### config.mk
export PLATFORM = asap7
export DESIGN_NAME = uart_rx
export DESIGN_NICKNAME = d
export VERILOG_FILES = /design/src/rtl/uart_rx_pkg.sv /design/src/rtl/uart_rx_baud_gen.sv /design/src/rtl/uart_rx.sv
export SDC_FILE = /design/constraint.sdc
export NUM_CORES = 1
export LEC_CHECK = 0
export BUFFER_PORTS_ARGS = -buffer_cell BUFx2_ASAP7_75t_R
export CAP_MARGIN = 20
export CORE_UTILIZATION = 60
export CORNER = WC
export CTS_BUF_LIST = BUFx16f_ASAP7_75t_R
export DETAILED_ROUTE_END_ITERATION = 8
export PLACE_DENSITY = 0.87
export SLEW_MARGIN = 20
export SYNTH_ARGS = -nofsm -noshare
export SYNTH_HDL_FRONTEND = slang
export SYNTH_SLANG_ARGS = --single-unit
### constraint.sdc
# times in ps, capacitances in fF
create_clock -name pclk -period 540 [get_ports pclk]
set_input_delay 27 -clock pclk [delete_from_list [all_inputs] [get_ports pclk]]
set_output_delay 27 -clock pclk [all_outputs]
set_load 2 [all_outputs]
### src/rtl/uart_rx_pkg.sv
`default_nettype none
// ============================================================================
// Module  : uart_rx_pkg
// Purpose : Shared FSM state encoding and parameter defaults for uart_rx.
// Revision: 1.0 - initial release
// ============================================================================
package uart_rx_pkg;

  typedef enum logic [2:0] {
    ST_IDLE      = 3'd0,
    ST_START     = 3'd1,
    ST_DATA      = 3'd2,
    ST_PARITY    = 3'd3,
    ST_STOP      = 3'd4,
    ST_WAIT_IDLE = 3'd5
  } state_t;

  localparam int c_DEF_DATA_WIDTH = 8;
  localparam int c_DEF_OVERSAMPLE = 16;
  localparam int c_DEF_BAUD_DIV   = 27;
  localparam int c_DEF_PARITY_EN  = 1;
  localparam int c_DEF_PARITY_ODD = 0;
  localparam int c_DEF_STOP_BITS  = 1;

endpackage
`default_nettype wire

### src/rtl/uart_rx_baud_gen.sv
`default_nettype none
// ============================================================================
// Module  : uart_rx_baud_gen
// Purpose : Oversample tick generator. Divides pclk by BAUD_DIV while
//           enabled and holds at zero otherwise, so every frame starts
//           with a freshly aligned tick phase.
// Revision: 1.0 - initial release
// ============================================================================
module uart_rx_baud_gen
  import uart_rx_pkg::*;
#(
  parameter int BAUD_DIV = c_DEF_BAUD_DIV
) (
  input  logic pclk,
  input  logic areset,
  input  logic i_en,
  output logic o_tick
);

  localparam int c_CNT_W = (BAUD_DIV > 1) ? $clog2(BAUD_DIV) : 1;
  localparam logic [c_CNT_W-1:0] c_CNT_LAST = c_CNT_W'(BAUD_DIV - 1);

  logic [c_CNT_W-1:0] r_cnt;

  // Free-running divider while enabled; parked at zero while idle.
  always_ff @(posedge pclk or negedge areset) begin
    if (!areset) begin
      r_cnt <= '0;
    end else if (!i_en || (r_cnt == c_CNT_LAST)) begin
      r_cnt <= '0;
    end else begin
      r_cnt <= r_cnt + 1'b1;
    end
  end

  assign o_tick = i_en && (r_cnt == c_CNT_LAST);

endmodule
`default_nettype wire

### src/rtl/uart_rx.sv
`default_nettype none
// ============================================================================
// Module  : uart_rx
// Purpose : Oversampling UART receiver with 2-of-3 majority bit decisions,
//           optional parity, 1/2 stop bits and a one-word output holding
//           register with valid/ready handshake and overrun reporting.
// Revision: 1.0 - initial release
// ============================================================================
module uart_rx
  import uart_rx_pkg::*;
#(
  parameter int DATA_WIDTH = c_DEF_DATA_WIDTH,
  parameter int OVERSAMPLE = c_DEF_OVERSAMPLE,
  parameter int BAUD_DIV   = c_DEF_BAUD_DIV,
  parameter int PARITY_EN  = c_DEF_PARITY_EN,
  parameter int PARITY_ODD = c_DEF_PARITY_ODD,
  parameter int STOP_BITS  = c_DEF_STOP_BITS
) (
  input  logic                  pclk,
  input  logic                  areset,
  input  logic                  rx,
  output logic [DATA_WIDTH-1:0] rx_data,
  output logic                  rx_valid,
  input  logic                  rx_ready,
  output logic                  parity_err,
  output logic                  frame_err,
  output logic                  overrun_err,
  output logic                  busy
);

  localparam int c_OS_W = $clog2(OVERSAMPLE);
  localparam int c_BC_W = $clog2(DATA_WIDTH);
  localparam logic [c_OS_W-1:0] c_OS_S0   = c_OS_W'(OVERSAMPLE / 2 - 1);
  localparam logic [c_OS_W-1:0] c_OS_S1   = c_OS_W'(OVERSAMPLE / 2);
  localparam logic [c_OS_W-1:0] c_OS_S2   = c_OS_W'(OVERSAMPLE / 2 + 1);
  localparam logic [c_OS_W-1:0] c_OS_LAST = c_OS_W'(OVERSAMPLE - 1);
  localparam logic [c_BC_W-1:0] c_BIT_LAST  = c_BC_W'(DATA_WIDTH - 1);
  localparam logic [c_BC_W-1:0] c_STOP_LAST = c_BC_W'(STOP_BITS - 1);

  state_t                r_state, w_next;
  logic                  r_rx_meta, r_rx_sync, r_rx_prev;
  logic [c_OS_W-1:0]     r_os_cnt;
  logic [c_BC_W-1:0]     r_bit_cnt;
  logic                  r_s0, r_s1;
  logic [DATA_WIDTH-1:0] r_shift;
  logic                  r_par_bad, r_frm_err;
  logic [DATA_WIDTH-1:0] r_data;
  logic                  r_valid, r_perr, r_ferr, r_ovr;

  logic w_tick, w_busy, w_fall, w_maj, w_decide, w_bit_end;
  logic w_frame_done, w_ferr_final, w_load;

  assign w_busy       = (r_state != ST_IDLE);
  assign w_fall       = r_rx_prev & ~r_rx_sync;
  // Third sample is the live synchronized line at the decision tick.
  assign w_maj        = (r_s0 & r_s1) | (r_s0 & r_rx_sync) | (r_s1 & r_rx_sync);
  assign w_decide     = w_tick && (r_os_cnt == c_OS_S2);
  assign w_bit_end    = w_tick && (r_os_cnt == c_OS_LAST);
  assign w_frame_done = (r_state == ST_STOP) && w_decide && (r_bit_cnt == c_STOP_LAST);
  assign w_ferr_final = r_frm_err | ~w_maj;
  // A completed frame is kept only if the holding register is free this cycle.
  assign w_load       = w_frame_done && (!r_valid || rx_ready);

  uart_rx_baud_gen #(
    .BAUD_DIV (BAUD_DIV)
  ) u_baud_gen (
    .pclk   (pclk),
    .areset (areset),
    .i_en   (w_busy),
    .o_tick (w_tick)
  );

  // Two-flop synchronizer plus one delayed copy for start-edge detection.
  always_ff @(posedge pclk or negedge areset) begin
    if (!areset) begin
      r_rx_meta <= 1'b1;
      r_rx_sync <= 1'b1;
      r_rx_prev <= 1'b1;
    end else begin
      r_rx_meta <= rx;
      r_rx_sync <= r_rx_meta;
      r_rx_prev <= r_rx_sync;
    end
  end

  // FSM state register.
  always_ff @(posedge pclk or negedge areset) begin
    if (!areset) r_state <= ST_IDLE;
    else         r_state <= w_next;
  end

  // FSM next-state logic; stop-bit exit happens at the decision point so the
  // receiver is ready for the next start edge half a bit early.
  always_comb begin
    w_next = r_state;
    case (r_state)
      ST_IDLE:      if (w_fall) w_next = ST_START;
      ST_START: begin
        if (w_decide && w_maj) w_next = ST_IDLE;
        else if (w_bit_end)    w_next = ST_DATA;
      end
      ST_DATA:      if (w_bit_end && (r_bit_cnt == c_BIT_LAST))
                      w_next = (PARITY_EN != 0) ? ST_PARITY : ST_STOP;
      ST_PARITY:    if (w_bit_end) w_next = ST_STOP;
      ST_STOP:      if (w_frame_done) w_next = w_ferr_final ? ST_WAIT_IDLE : ST_IDLE;
      ST_WAIT_IDLE: if (r_rx_sync) w_next = ST_IDLE;
      default:      w_next = ST_IDLE;
    endcase
  end

  // Bit timing, sampling and frame assembly datapath.
  always_ff @(posedge pclk or negedge areset) begin
    if (!areset) begin
      r_os_cnt  <= '0;
      r_bit_cnt <= '0;
      r_s0      <= 1'b1;
      r_s1      <= 1'b1;
      r_shift   <= '0;
      r_par_bad <= 1'b0;
      r_frm_err <= 1'b0;
    end else if (r_state == ST_IDLE) begin
      r_os_cnt  <= '0;
      r_bit_cnt <= '0;
      r_par_bad <= 1'b0;
      r_frm_err <= 1'b0;
    end else begin
      if (w_tick) r_os_cnt <= (r_os_cnt == c_OS_LAST) ? '0 : r_os_cnt + 1'b1;
      if (w_tick && (r_os_cnt == c_OS_S0)) r_s0 <= r_rx_sync;
      if (w_tick && (r_os_cnt == c_OS_S1)) r_s1 <= r_rx_sync;
      if (w_bit_end) begin
        if (r_state == ST_DATA)
          r_bit_cnt <= (r_bit_cnt == c_BIT_LAST) ? '0 : r_bit_cnt + 1'b1;
        else if (r_state == ST_STOP)
          r_bit_cnt <= r_bit_cnt + 1'b1;
      end
      if (w_decide) begin
        case (r_state)
          ST_DATA:   r_shift   <= {w_maj, r_shift[DATA_WIDTH-1:1]};
          ST_PARITY: r_par_bad <= (^r_shift) ^ w_maj ^ (PARITY_ODD != 0);
          ST_STOP:   r_frm_err <= w_ferr_final;
          default:   ;
        endcase
      end
    end
  end

  // Output holding register with valid/ready handshake and overrun pulse.
  always_ff @(posedge pclk or negedge areset) begin
    if (!areset) begin
      r_data  <= '0;
      r_valid <= 1'b0;
      r_perr  <= 1'b0;
      r_ferr  <= 1'b0;
      r_ovr   <= 1'b0;
    end else begin
      r_ovr <= w_frame_done && r_valid && !rx_ready;
      if (w_load) begin
        r_data  <= r_shift;
        r_perr  <= r_par_bad;
        r_ferr  <= w_ferr_final;
        r_valid <= 1'b1;
      end else if (r_valid && rx_ready) begin
        r_valid <= 1'b0;
      end
    end
  end

  assign rx_data     = r_data;
  assign rx_valid    = r_valid;
  assign parity_err  = r_perr;
  assign frame_err   = r_ferr;
  assign overrun_err = r_ovr;
  assign busy        = w_busy;

endmodule
`default_nettype wire

======== After elaboration in Yosys (flattened, before gate mapping) ========
Index checks and enable logic that the tools add are counted.
storage, ports and cells
  register bits ........................... 42
  logic and storage cells ................. 110
operators by class
  add/subtract/negate cells ............... 3
  equal/unequal tests ..................... 17
  mux-type cells .......................... 26
  bitwise gates (word level) .............. 11
  reductions and logical operators ........ 36
operators with widths
  kind                                                                    number
  3-bit two-way mux                                                       13
  3-bit one-hot mux with 6 select lines                                   1
  1-bit logical AND                                                       13
  4-bit equality test (second input constant)                             3
  4-bit two-way mux                                                       3
  2-bit nonzero test                                                      6
  2-bit inequality test (second input constant)                           5
  2-bit AND reduction                                                     5
  3-bit equality test (second input constant)                             3
  1-bit two-way mux                                                       8
  8-bit parity                                                            1
  3-bit by 2-bit equality test with 1-bit output (second input constant)  2
  3-bit zero test                                                         2
  6-bit AND reduction                                                     1
  3-bit nonzero test                                                      2
  5-bit by 1-bit adder with 5-bit output (second input constant)          1
  5-bit equality test (second input constant)                             1
  5-bit two-way mux                                                       1
  4-bit by 1-bit adder with 4-bit output (second input constant)          1
  1-bit AND                                                               4
  4-bit by 3-bit equality test with 1-bit output (second input constant)  1
  3-bit by 1-bit adder with 3-bit output (second input constant)          1
  3-bit by 1-bit equality test with 1-bit output (second input constant)  1
  1-bit zero test                                                         3
  6 further kinds                                                         11

======== Depth between registers and ports, before layout ========
Gate-level depths: netlist (run 1).
  word-level depth ........................ 8
  depth in mapped cells ................... 10

======== Modules after synthesis ========
Synthesis (run 1) repeated with hierarchy kept, for this count alone.
unflattened totals
  cell total of the unflattened synthesis .. 226
  area total of the unflattened synthesis .. 33.447 um^2
modules (own cells, without submodules)
  module            instances  cells each  area an instance (um^2)
  uart_rx           1          192         28.912
  uart_rx_baud_gen  1          34          4.534

======== Least setup slack after synthesis (run 1) ========
No wires, ideal clock.
  kind .................................... register to register
  start point ............................. register r_state[2]
  end point ............................... register r_data[0], in the netlist rx_data[0]
  setup time .............................. 34.1 ps
  data arrival time ....................... 451.2 ps
  slack ................................... 54.7 ps
  cell stages (with the launch flop) ...... 9
  buffers on the path ..................... 2
  period minus slack after synthesis ...... 485.3 ps
  cells stage by stage .................... DFFASRHQNx1 -> AND3x4 -> INVx4 -> AND5x2 -> AND3x4 -> OA21x2 -> BUFx12f -> BUFx12f -> OA21x2
between the ends
  cells in the longest elaborated chain, start to end .. 6
  elaborated cells between the ends (all ways) .. 7
  those cells by class .................... eq/ne (1); reduce/logical (6)
RTL lines
  item                              RTL line                text
  start, declared                   uart_rx.sv:40           state_t r_state, w_next;
  start signal, assigned            uart_rx.sv:89           else r_state <= w_next;
  3-bit nonzero test                uart_rx.sv:53           assign w_busy = (r_state != ST_IDLE);
  1-bit logical AND                 uart_rx_baud_gen.sv:36  assign o_tick = i_en && (r_cnt == c_CNT_LAST);
  1-bit logical AND                 uart_rx.sv:57           assign w_decide = w_tick && (r_os_cnt == c_OS_S2);
  1-bit logical AND * (2 in a row)  uart_rx.sv:59           assign w_frame_done = (r_state == ST_STOP) && w_decide && (r_bit_cnt == c_STOP_LAST);
  1-bit logical AND *               uart_rx.sv:62           assign w_load = w_frame_done && (!r_valid || rx_ready);
  end signal, assigned              uart_rx.sv:158          r_data <= r_shift;
  end, declared                     uart_rx.sv:47           logic [DATA_WIDTH-1:0] r_data;
Mark *: on every way between the ends. The rest lies on a longest branch, timed or not.
A chain may end at the register's enable or synchronous reset.

======== Final worst setup path (run 1) ========
  start point ............................. register r_state[2]
  end point ............................... register r_data[4], in the netlist rx_data[4]
The elaborated chain is that of the path after synthesis.

==> results of run 1 <==
per-stage QoR:
step | cells | instance area, um^2 | util (%) | setup slack (ps)
3_5_place_dp | 317 | 36.04 | 70.43 | 56.77
4_1_cts | 327 | 37.98 | 74.22 | 54.05
5_1_grt | 327 | 37.98 | 74.22 | 42.42
2_1_floorplan | 254 | 34.20 | - | 54.69
3_3_place_gp | 317 | 36.04 | 70.43 | 65.48
6_report | 327 | 37.98 | 74.22 | 52.90
power by group through the flow:
stage / Clock, mW / Sequential [mW] / Combinational, mW
after floorplan: 0 / 0.0676 / 0.0684
after global placement: 0 / 0.0694 / 0.0735
after detailed placement: 0 / 0.0700 / 0.0746
after CTS: 0.0798 / 0.0692 / 0.0753
after global routing: 0.0822 / 0.0698 / 0.0795
final: 0.0795 / 0.0692 / 0.0756
state kept, by name (all words and copies together), names as in the netlist, 3 cells and up:
signal	count
rx_data	8
r_bit_cnt	3
u_baud_gen.r_cnt	5
r_state	3
r_os_cnt	4
r_shift	8
cells by family after synthesis:
kind of cell | Yosys count | synth area share (%)
compound gates | 46 | 15.61
xor+xnor | 10 | 4.948
fa+ha+maj | 1 | 0.4049
buf+inv | 38 | 7.557
flops | 42 | 49.12
other cells | 1 | 0.1350
simple gates | 75 | 22.22
cell usage after synthesis (2+ instances only):
master                   number  area share [%]
BUFx2_ASAP7_75t_R             4            0.90
XOR2x2_ASAP7_75t_R            2            0.99
OR4x1_ASAP7_75t_R             3            0.94
OA21x2_ASAP7_75t_R           15             4.7
OAI21x1_ASAP7_75t_R           6             2.2
OR2x2_ASAP7_75t_R             5             1.3
AND4x1_ASAP7_75t_R            5             1.6
BUFx12f_ASAP7_75t_R           2             1.6
NAND2x1_ASAP7_75t_R          19             5.1
INVx1_ASAP7_75t_R            28             3.8
AND3x4_ASAP7_75t_R            2             1.3
NOR2x1_ASAP7_75t_R            6             1.6
OA211x2_ASAP7_75t_R           4             1.4
BUFx4f_ASAP7_75t_R            2            0.72
AO21x1_ASAP7_75t_R            5             1.3
AOI21x1_ASAP7_75t_R          14             5.0
AND2x2_ASAP7_75t_R           13             3.5
OR3x1_ASAP7_75t_R            11             3.0
XNOR2x2_ASAP7_75t_R           8             4.0
DFFASRHQNx1_ASAP7_75t_R      42              49
AND5x1_ASAP7_75t_R            2            0.72
AND3x1_ASAP7_75t_R            7             1.9
layer usage:
| layer | track usage, % | wire length, um | vias to the layer above |
|---|---|---|---|
| M7 | 0 | 0 | - |
| M6 | 0 | 0 | 0 |
| M5 | 1.713 | 8 | 0 |
| M4 | 2.719 | 53 | 12 |
| M3 | 16.45 | 281 | 122 |
| M2 | 16.93 | 178 | 1116 |
| M1 | - | - | 780 |
path summary, 6_finish.rpt:
check	from	endpoint	slack, ps	cells past startpoint
max	r_state[2]$_DFFE_PN0P_	rx_data[4]$_DFFE_PN0P_	53	6
min	areset	r_bit_cnt[1]$_DFFE_PN0P_	11	1
max reg2reg	r_state[2]$_DFFE_PN0P_	rx_data[4]$_DFFE_PN0P_	53	6
min reg2reg	r_rx_meta$_DFF_PN1_	r_rx_sync$_DFF_PN1_	68	1
max in group asynchronous	areset	r_os_cnt[3]$_DFFE_PN0P_	387	2
min in group pclk	rx_ready	overrun_err$_DFF_PN0_	24	3
final cells by class:
class	instances	share of cell area, %
flip-flops and latches	42	41.92
multi-input cells	132	36.85
clock inverters	3	0.4990
tie cells	42	4.837
well taps	52	3.992
repair buffers	22	4.223
inverters	29	3.455
clock buffers	5	4.223
repair_timing:
item,in CTS,in global routing
hold endpoints to repair,1,0
hold buffers,2,0
gates resized for setup,0,0
setup buffers,0,0
endpoints found under the setup margin,0,0
==> reports/results.tsv, run 1 <==
stage	metric	value	unit
logic_synthesis	sequential area share after synthesis	49.12	%
power	power density over the cells	5907	mW/mm^2
finish	area of the multi-input gates	14.00	um^2
detailed_routing	Vias/cell	6.208	
die	overall die height	9.349	um
worst_setup_path	critical path data arrival time	510	ps
power	total leakage power	419.3	nW
grt	global-route wire length before repair	880	um
cts	root buffer cell	BUFx16f_ASAP7_75t_R	
detailed_routing	Remaining DRCs	0	
finish	antenna cells	0	
detailed_routing	via count	2030	
power	clock group share of total power	35.5	%
logic_synthesis	warning count from the yosys run	1	
worst_setup_path	Data required, critical path	563	ps
finish	nets	278	
cts	clock-pin slew of the registers on the worst-case setup and hold paths	15	ps
detailed_routing	Iteration-0 DRC Markers	51	
worst_setup_path	critical path, cell by cell	AND3x4 > INVx4 > AND5x2 > AND3x4 > OA21x2 > OA21x2	
worst_setup_path	element type at the critical path end	flip-flop	
logic_synthesis	most used flip-flop cell after synthesis	DFFASRHQNx1_ASAP7_75t_R	
grt	global routing usage summed across all routing layers	7.778	%
power	power share of the combinational group	33.7	%
worst_setup_path	crit path max fanout	17	
grt	remaining global-route overflow	0	
sta	highest achievable clock rate	2.053	GHz
worst_setup_path	number of buffer and inverter stages on the critical path	1	
cts	TritonCTS clock tree	done	
detailed_routing	number of iterations in the first detailed-routing pass	4	
min_path	HP Class	primary input to asynchronous set/reset pin	
sta	final slew viol count	0	
sta	Sum Neg Setup Slack	0	ps
sta	slew at the pin closest to its max-slew limit	200.7	ps
detailed_routing	Detail Route Antenna Nets	0	
finish	fraction of layout instances using a drive strength above 1	29.82	%
sta	tightest slew margin relative to the limit	37.30	%
cts	number of buffers created by CTS	5	
cts	clock latency of the later-clocked register in the worst-skew pair	56	ps
cts	total number of clock tree sinks	42	
logic_synthesis	number of distinct library cells after synthesis	30	
logic_synthesis	synthesized cell area	32.41	um^2
worst_setup_path	crit path kind	flip-flop to flip-flop	
logic_synthesis	synthesized flop and latch total	42	
run_status	result of the run	completed	
sta	worst clock skew on the final layout	3.525	ps
sta	clock period minus worst slack	487.1	ps
sta	post-route fraction of the period consumed by the critical path	90.20	%
die	Core Area	51.18	um^2
logic_synthesis	number of cells produced by synthesis	213	
detailed_routing	Routed WL	522	um
worst_setup_path	cell family with most CP delay	simple AND/OR/NAND/NOR gates	
logic_synthesis	fraction of registers with async set/reset	100.0	%
logic_synthesis	mean area per synthesized cell	0.1522	um^2
place	half-perimeter wire length after detailed placement	391.1	um
cts	Clock Path Buffers	2	
worst_setup_path	Critical Path Max Stage Delay	94	ps
finish	layout-stage area growth over the synthesis result	17.19	%
power	switch share	35.37	%
run	maxcap violations	0	
sta	final hold violation count	0	
worst_setup_path	slowest stage cell, crit path	DFFASRHQNx1_ASAP7_75t_R	
cts	H-tree level count	2	
die	initial core utilization	63.33	%
sta	setup violation total in the final timing report	0	
detailed_routing	routed len/inst	1.596	um
power	Max VDD drop	2.199	mV
finish	commonest cells after routing, fill and taps aside	DFFASRHQNx1_ASAP7_75t_R, TIEHIx1_ASAP7_75t_R, INVx1_ASAP7_75t_R, BUFx2_ASAP7_75t_R, NAND2x1_ASAP7_75t_R	
die	die area	87.40	um^2
sta	hold_ws	11.12	ps
power	Reg power frac	30.9	%
finish	register area	15.92	um^2
place	IO Port Bufs	16	
power	Power Internal	0.1446	mW
power	Net Switching	0.07936	mW
worst_setup_path	startpoint types	flip-flop	
die	Std-Cell Rows	26	
power	total chip power	0.2243	mW
grt	via count of the first global-routing pass	1903	
die	die span in x	9.349	um
sta	RSZ-0062 raised after global routing	no	
die	I/O pin total	17	
place	RD Place Congestion	0.5182	
finish	number of fill cells	266	
grt	pin count of the biggest net entering global routing	30	
No activity file was read; power rests on OpenSTA's default activity.
==> inputs of run 2 (changes only) <==
--- a/config.mk
+++ b/config.mk
@@ -15,4 +15,6 @@
 export SLEW_MARGIN = 20
 export SYNTH_ARGS = -nofsm -noshare
 export SYNTH_HDL_FRONTEND = slang
+export SYNTH_HIERARCHICAL = 1
+export SYNTH_MINIMUM_KEEP_SIZE = 0
 export SYNTH_SLANG_ARGS = --single-unit
==> reports/results.tsv, run 2 <==
stage	metric	value	unit	change
die	die span in x	9.466	um	+1.3%
sta	RSZ-0062 raised after global routing	no		
detailed_routing	Routed M4 length	47	um	-11%
detailed_routing	Routed WL	544	um	+4.2%
die	overall die height	9.466	um	+1.3%
detailed_routing	Detail Route Antenna Nets	0		unchanged
power	power share of the combinational group	33.9	%	+0.2 points
finish	fraction of layout instances using a drive strength above 1	31.33	%	+1.5 points
logic_synthesis	mean area per synthesized cell	0.1480	um^2	-2.7%
detailed_routing	wire length the detailed router placed on M2	194	um	+9.0%
logic_synthesis	most frequent cell after synthesis	DFFASRHQNx1_ASAP7_75t_R		
grt	via count of the first global-routing pass	2052		+7.8%
cts	clock-pin slew of the registers on the worst-case setup and hold paths	16	ps	about the same
worst_setup_path	critical path data arrival time	572	ps	+61 ps
sta	post-route fraction of the period consumed by the critical path	96.69	%	+6.5 points
power	Max VDD drop	1.913	mV	-13%
power	Net Switching	0.07429	mW	-6.4%
sta	highest achievable clock rate	1.915	GHz	-6.7%
power	power density over the cells	5273	mW/mm^2	-11%
worst_setup_path	element type at the critical path end	flip-flop		
logic_synthesis	fraction of registers with async set/reset	100.0	%	unchanged
cts	total number of clock tree sinks	42		unchanged
power	switch share	34.98	%	-0.39 points
cts	Clock Path Buffers	2		unchanged
logic_synthesis	number of cells produced by synthesis	226		+6.1%
die	initial core utilization	62.02	%	-1.3 points
sta	worst clock skew on the final layout	3.763	ps	+0.2381 ps
power	Power Internal	0.1376	mW	-4.8%
grt	global-route wire length before repair	902	um	+2.5%
detailed_routing	number of iterations in the first detailed-routing pass	3		-1
cts	root buffer cell	BUFx16f_ASAP7_75t_R		
worst_setup_path	Data required, critical path	590	ps	+26 ps
die	die area	89.61	um^2	+2.5%
grt	remaining global-route overflow	0		unchanged
sta	clock period minus worst slack	522.1	ps	+35.02 ps
finish	layout-stage area growth over the synthesis result	20.40	%	
detailed_routing	routed length on M3	290	um	+3.2%
place	IO Port Bufs	16		unchanged
sta	final slew viol count	0		unchanged
sta	Sum Neg Setup Slack	0	ps	unchanged
sta	tightest slew margin relative to the limit	41.89	%	+4.6 points
cts	TritonCTS clock tree	done		
detailed_routing	Iteration-0 DRC Markers	32		-37%
cts	number of buffers created by CTS	5		unchanged
worst_setup_path	crit path max fanout	13		-4
grt	pin count of the biggest net entering global routing	27		-10%
die	Std-Cell Rows	27		+3.8%
worst_setup_path	startpoint types	flip-flop		
logic_synthesis	most numerous cell types in the synthesized netlist	DFFASRHQNx1_ASAP7_75t_R, INVx1_ASAP7_75t_R, NAND2x1_ASAP7_75t_R		
grt	global routing usage summed across all routing layers	7.771	%	about the same
finish	antenna cells	0		unchanged
run	maxcap violations	0		unchanged
logic_synthesis	synthesized flop and latch total	42		unchanged
logic_synthesis	cell type with the largest total area after synthesis	DFFASRHQNx1_ASAP7_75t_R		
cts	count of instances resized after the clock tree is built	0		unchanged
detailed_routing	Vias/cell	6.175		-0.53%
finish	nets	303		+9.0%
detailed_routing	routed len/inst	1.537	um	-3.7%
power	total leakage power	455.0	nW	+8.5%
detailed_routing	via count	2186		+7.7%
sta	slew at the pin closest to its max-slew limit	185.9	ps	-14.71 ps
die	Core Area	53.93	um^2	+5.4%
sta	setup violation total in the final timing report	0		unchanged
place	RD Place Congestion	0.4928		-4.9%
finish	fin util	74.67	%	+0.45 points
logic_synthesis	sequential area share after synthesis	47.60	%	-1.5 points
run_status	result of the run	completed		
die	I/O pin total	17		unchanged
power	clock group share of total power	39.6	%	+4.1 points
logic_synthesis	most used flip-flop cell after synthesis	DFFASRHQNx1_ASAP7_75t_R		
detailed_routing	Remaining DRCs	0		unchanged
sta	final hold violation count	0		unchanged
worst_setup_path	crit path kind	flip-flop to flip-flop		
logic_synthesis	warning count from the yosys run	33		+32
min_path	HP Class	primary input to asynchronous set/reset pin		
finish	commonest cells after routing, fill and taps aside	DFFASRHQNx1_ASAP7_75t_R, TIEHIx1_ASAP7_75t_R, BUFx2_ASAP7_75t_R, INVx1_ASAP7_75t_R, NAND2x1_ASAP7_75t_R		
cts	clock latency of the later-clocked register in the worst-skew pair	57	ps	about the same
logic_synthesis	synthesized cell area	33.45	um^2	+3.2%
logic_synthesis	number of distinct library cells after synthesis	36		+20%
logic_synthesis	share of the synthesized area in the top cell type	47.60	%	-1.5 points
logic_synthesis	biggest area contributors in the synthesized netlist	DFFASRHQNx1_ASAP7_75t_R, NAND2x1_ASAP7_75t_R, OA21x2_ASAP7_75t_R, AND3x1_ASAP7_75t_R, AOI21x1_ASAP7_75t_R		
place	half-perimeter wire length after detailed placement	387.1	um	-1.0%
sta	hold_ws	3.056	ps	-8.062 ps
cts	H-tree level count	2		unchanged
power	Reg power frac	26.5	%	-4.4 points
run 2: cell types whose count changed after synthesis, sizes merged, moves of 3 or more:
| cell | before | now |
|---|---|---|
| MAJ | 1 | 4 |
| NAND2 | 19 | 23 |
| OA211 | 4 | 0 |
| AND3 | 9 | 21 |
| AND2 | 13 | 5 |
| AO21 | 5 | 8 |
| AOI21 | 14 | 11 |
| OA21 | 15 | 19 |
run 2: final timing paths:
path / end / from / slack, ps / cells past startpoint
setup / recovery: r_bit_cnt[0]$_DFFE_PN0P_ / r_state[1]$_DFFE_PN0P_ / 18 / 9
hold / removal: u_baud_gen/r_cnt[3]$_DFF_PN0_ / areset / 3 / 1
setup reg to reg: r_bit_cnt[0]$_DFFE_PN0P_ / r_state[1]$_DFFE_PN0P_ / 18 / 9
hold reg to reg: r_rx_sync$_DFF_PN1_ / r_rx_meta$_DFF_PN1_ / 70 / 1
max in group asynchronous: overrun_err$_DFF_PN0_ / areset / 392 / 2
min in group pclk: overrun_err$_DFF_PN0_ / rx_ready / 22 / 3
run 2: worst max-delay path, cell delays in order (launching register included):
cell,delay (ps)
DFFASRHQNx1_ASAP7_75t_R,97
AND3x4_ASAP7_75t_R,61
INVx6_ASAP7_75t_R,22
AND4x2_ASAP7_75t_R,61
INVx2_ASAP7_75t_R,23
OR5x1_ASAP7_75t_R,89
BUFx3_ASAP7_75t_R,41
OR2x2_ASAP7_75t_R,39
MAJx2_ASAP7_75t_R,43
OA21x2_ASAP7_75t_R,36
run 2: timing repair:
| action | in CTS | in global routing |
|---|---|---|
| hold buffers | 2 | 0 |
| hold endpoints to repair | 1 | 0 |
| setup buffers | 0 | 4 |
| setup endpoints to repair | 0 | 9 |
run 2: metal layers:
metal,global-route usage (%),share of wire [%],vias to the layer above
M1,-,-,854
M2,16.67,36,1206
M3,16.30,53,113
M4,2.405,8.6,13
M5,2.465,2.2,0
M6,0,0,0
M7,0,0,-
run 2: per-stage QoR:
stage | worst slack [ps] | area [um^2] | std cells | power (mW)
finish | 17.88 | 40.27 | 354 | 0.2123
CTS | 8.489 | 39.86 | 349 | 0.2117
global route | 0.05379 | 40.27 | 354 | 0.2192
detailed placement | 9.988 | 37.81 | 339 | 0.1272
global placement | 23.26 | 37.81 | 339 | 0.1261
floorplan | -4.357 | 35.36 | 266 | 0.1182
run 2: cell families after synthesis:
family          synth area share, %
other cells                  0.2616
xor+xnor                      4.882
flops                         47.60
simple gates                  22.84
fa+ha+maj                     1.569
buf+inv                       7.280
compound gates                15.56
run 2: power by group through the flow:
stage / registers, mW / logic [mW] / clock network, mW
after detailed placement: 0.0570 / 0.0702 / 0
after floorplan: 0.0585 / 0.0596 / 0
after global placement: 0.0569 / 0.0692 / 0
after global routing: 0.0565 / 0.0758 / 0.0870
final: 0.0562 / 0.0721 / 0.0841
after CTS: 0.0562 / 0.0709 / 0.0846
run 2: area by class of cell:
type | instances | area, um^2
clock buffers | 5 | 1.604
repair buffers | 33 | 2.420
tie cells | 42 | 1.837
fillers | 260 | 13.66
clock inverters | 3 | 0.3062
inverters | 29 | 1.400
well taps | 54 | 1.575
multi-input cells | 146 | 15.21
flip-flops and latches | 42 | 15.92
==> inputs of run 3 (changes only) <==
--- a/config.mk
+++ b/config.mk
@@ -7,11 +7,11 @@
 export LEC_CHECK = 0
 export BUFFER_PORTS_ARGS = -buffer_cell BUFx2_ASAP7_75t_R
 export CAP_MARGIN = 20
-export CORE_UTILIZATION = 60
+export CORE_UTILIZATION = 55
 export CORNER = WC
 export CTS_BUF_LIST = BUFx16f_ASAP7_75t_R
 export DETAILED_ROUTE_END_ITERATION = 8
-export PLACE_DENSITY = 0.87
+export PLACE_DENSITY = 0.81
 export SLEW_MARGIN = 20
 export SYNTH_ARGS = -nofsm -noshare
 export SYNTH_HDL_FRONTEND = slang
==> constraint.sdc (replaced) <==
# times in ps, capacitances in fF
create_clock -name pclk -period 580 [get_ports pclk]
set_input_delay 29 -clock pclk [delete_from_list [all_inputs] [get_ports pclk]]
set_output_delay 29 -clock pclk [all_outputs]
set_load 2 [all_outputs]
==> reports/results.tsv, run 3 (synthesis results as in run 2) <==
stage	metric	value	unit	change
worst_setup_path	Data required, critical path	604	ps	+14 ps
die	overall die height	9.798	um	+3.5%
cts	clock-pin slew of the registers on the worst-case setup and hold paths	16	ps	about the same
sta	worst clock skew on the final layout	3.781	ps	+0.01814 ps
worst_setup_path	startpoint types	flip-flop		
power	power density over the cells	4792	mW/mm^2	-9.1%
cts	TritonCTS clock tree	done		
finish	fraction of layout instances using a drive strength above 1	29.21	%	-2.1 points
finish	layout-stage area growth over the synthesis result	17.70	%	
sta	clock period minus worst slack	531.2	ps	+9.080 ps
power	Max VDD drop	2.004	mV	+4.7%
run_status	result of the run	completed		
die	Core Area	58.38	um^2	+8.2%
detailed_routing	Routed M4 length	37	um	-21%
die	die span in x	9.798	um	+3.5%
cts	root buffer cell	BUFx16f_ASAP7_75t_R		
place	placed instance count	336		-0.88%
sta	Sum Neg Setup Slack	0	ps	unchanged
die	Std-Cell Rows	28		+3.7%
detailed_routing	wire length the detailed router placed on M2	206	um	+6.2%
die	initial core utilization	57.29	%	-4.7 points
finish	Cell Count, Final, Fillers Out	347		-2.0%
min_path	HP Class	primary input to asynchronous set/reset pin		
sta	hold_ws	15.55	ps	+12.49 ps
cts	count of instances resized after the clock tree is built	0		unchanged
cts	clock latency of the later-clocked register in the worst-skew pair	56	ps	about the same
sta	tightest slew margin relative to the limit	49.88	%	+8.0 points
power	total leakage power	435.1	nW	-4.4%
worst_setup_path	element type at the critical path end	flip-flop		
worst_setup_path	critical path data arrival time	555	ps	-17 ps
die	die area	96.00	um^2	+7.1%
cts	total number of clock tree sinks	42		unchanged
grt	pin count of the biggest net entering global routing	26		-3.7%
grt	remaining global-route overflow	0		unchanged
worst_setup_path	crit path kind	flip-flop to flip-flop		
grt	via count of the first global-routing pass	1947		-5.1%
cts	Clock Path Buffers	2		unchanged
cts	number of buffers created by CTS	5		unchanged
detailed_routing	via count	2155		-1.4%
die	I/O pin total	17		unchanged
cts	buffers inserted during post-CTS setup optimization	0		unchanged
detailed_routing	routed len/inst	1.464	um	-4.7%
sta	RSZ-0062 raised after global routing	no		
run	maxcap violations	0		unchanged
detailed_routing	Remaining DRCs	0		unchanged
detailed_routing	routed length on M3	252	um	-13%
finish	commonest cells after routing, fill and taps aside	DFFASRHQNx1_ASAP7_75t_R, TIEHIx1_ASAP7_75t_R, INVx1_ASAP7_75t_R, BUFx2_ASAP7_75t_R, NAND2x1_ASAP7_75t_R		
grt	global-route wire length before repair	843	um	-6.5%
finish	final design area excluding fillers	39.37	um^2	-2.2%
detailed_routing	Routed WL	508	um	-6.6%
cts	H-tree level count	2		unchanged
detailed_routing	Iteration-0 DRC Markers	58		+81%
sta	slew at the pin closest to its max-slew limit	160.4	ps	-25.56 ps
place	half-perimeter wire length after detailed placement	376.6	um	-2.7%
detailed_routing	Detail Route Antenna Nets	0		unchanged
finish	antenna cells	0		unchanged
place	RD Place Congestion	0.5020		+1.9%
worst_setup_path	crit path max fanout	5		-8
sta	setup violation total in the final timing report	0		unchanged
finish	fin util	67.43	%	-7.2 points
finish	nets	294		-3.0%
sta	post-route fraction of the period consumed by the critical path	91.59	%	-5.1 points
sta	final slew viol count	0		unchanged
sta	highest achievable clock rate	1.883	GHz	-1.7%
detailed_routing	number of iterations in the first detailed-routing pass	4		+1
place	DP Area	37.34	um^2	-1.2%
grt	global routing usage summed across all routing layers	6.652	%	-1.1 points
sta	final hold violation count	0		unchanged
place	IO Port Bufs	16		unchanged
detailed_routing	Vias/cell	6.210		+0.57%
-- run 3: path summary, 6_finish.rpt --
kind	to	startpoint	depth (start not counted)	slack (ps)
max	r_state[0]$_DFFE_PN0P_	u_baud_gen/r_cnt[4]$_DFF_PN0_	8	49
min	u_baud_gen/r_cnt[1]$_DFF_PN0_	areset	2	16
max reg2reg	r_state[0]$_DFFE_PN0P_	u_baud_gen/r_cnt[4]$_DFF_PN0_	8	49
min reg2reg	r_rx_sync$_DFF_PN1_	r_rx_meta$_DFF_PN1_	1	69
max in group asynchronous	u_baud_gen/r_cnt[2]$_DFF_PN0_	areset	3	411
min in group pclk	overrun_err$_DFF_PN0_	rx_ready	3	22
-- run 3: report_power, final --
part	internal [mW]	switching (mW)	leakage, nW
clock	0.0478	0.0260	38.2
combinational	0.0265	0.0333	314
sequential	0.0492	0.00535	82.5
-- run 3: cell type report --
class                   instances  area, um^2
clock buffers                   5       1.604
clock inverters                 3      0.2041
fillers                       317       19.01
inverters                      29       1.341
multi-input cells             145       15.00
flip-flops and latches         42       15.92
well taps                      56       1.633
tie cells                      42       1.837
repair buffers                 25       1.823
-- run 3: timing repair --
| action | in CTS | in global routing |
|---|---|---|
| endpoints found under the hold margin | 13 | 1 |
| setup endpoints to repair | 0 | 0 |
| hold buffers | 2 | 1 |
-- run 3: critical path, cell delays in order (launching register included) --
cell	delay [ps]
DFFASRHQNx1_ASAP7_75t_R	99
INVx1_ASAP7_75t_R	32
AND2x2_ASAP7_75t_R	39
AND4x2_ASAP7_75t_R	63
INVx2_ASAP7_75t_R	23
OR5x1_ASAP7_75t_R	102
NAND2x1_ASAP7_75t_R	49
AND5x1_ASAP7_75t_R	65
AO21x2_ASAP7_75t_R	26
-- run 3: per-stage QoR --
stage / setup slack [ps] / total power, mW
6_report: 48.80 / 0.1886
5_1_grt: 28.93 / 0.1941
4_1_cts: 51.38 / 0.1887
3_5_place_dp: 55.83 / 0.1145
3_3_place_gp: 66.14 / 0.1136
2_1_floorplan: 11.91 / 0.1077
-- run 3: metal layers --
metal,vias to the layer above,part of all wire (%),global-route usage [%]
M3,100,50,13.39
M5,0,2.2,1.834
M6,0,0,0
M7,-,0,0
M4,12,7.3,1.801
M1,832,-,-
M2,1211,41,15.39
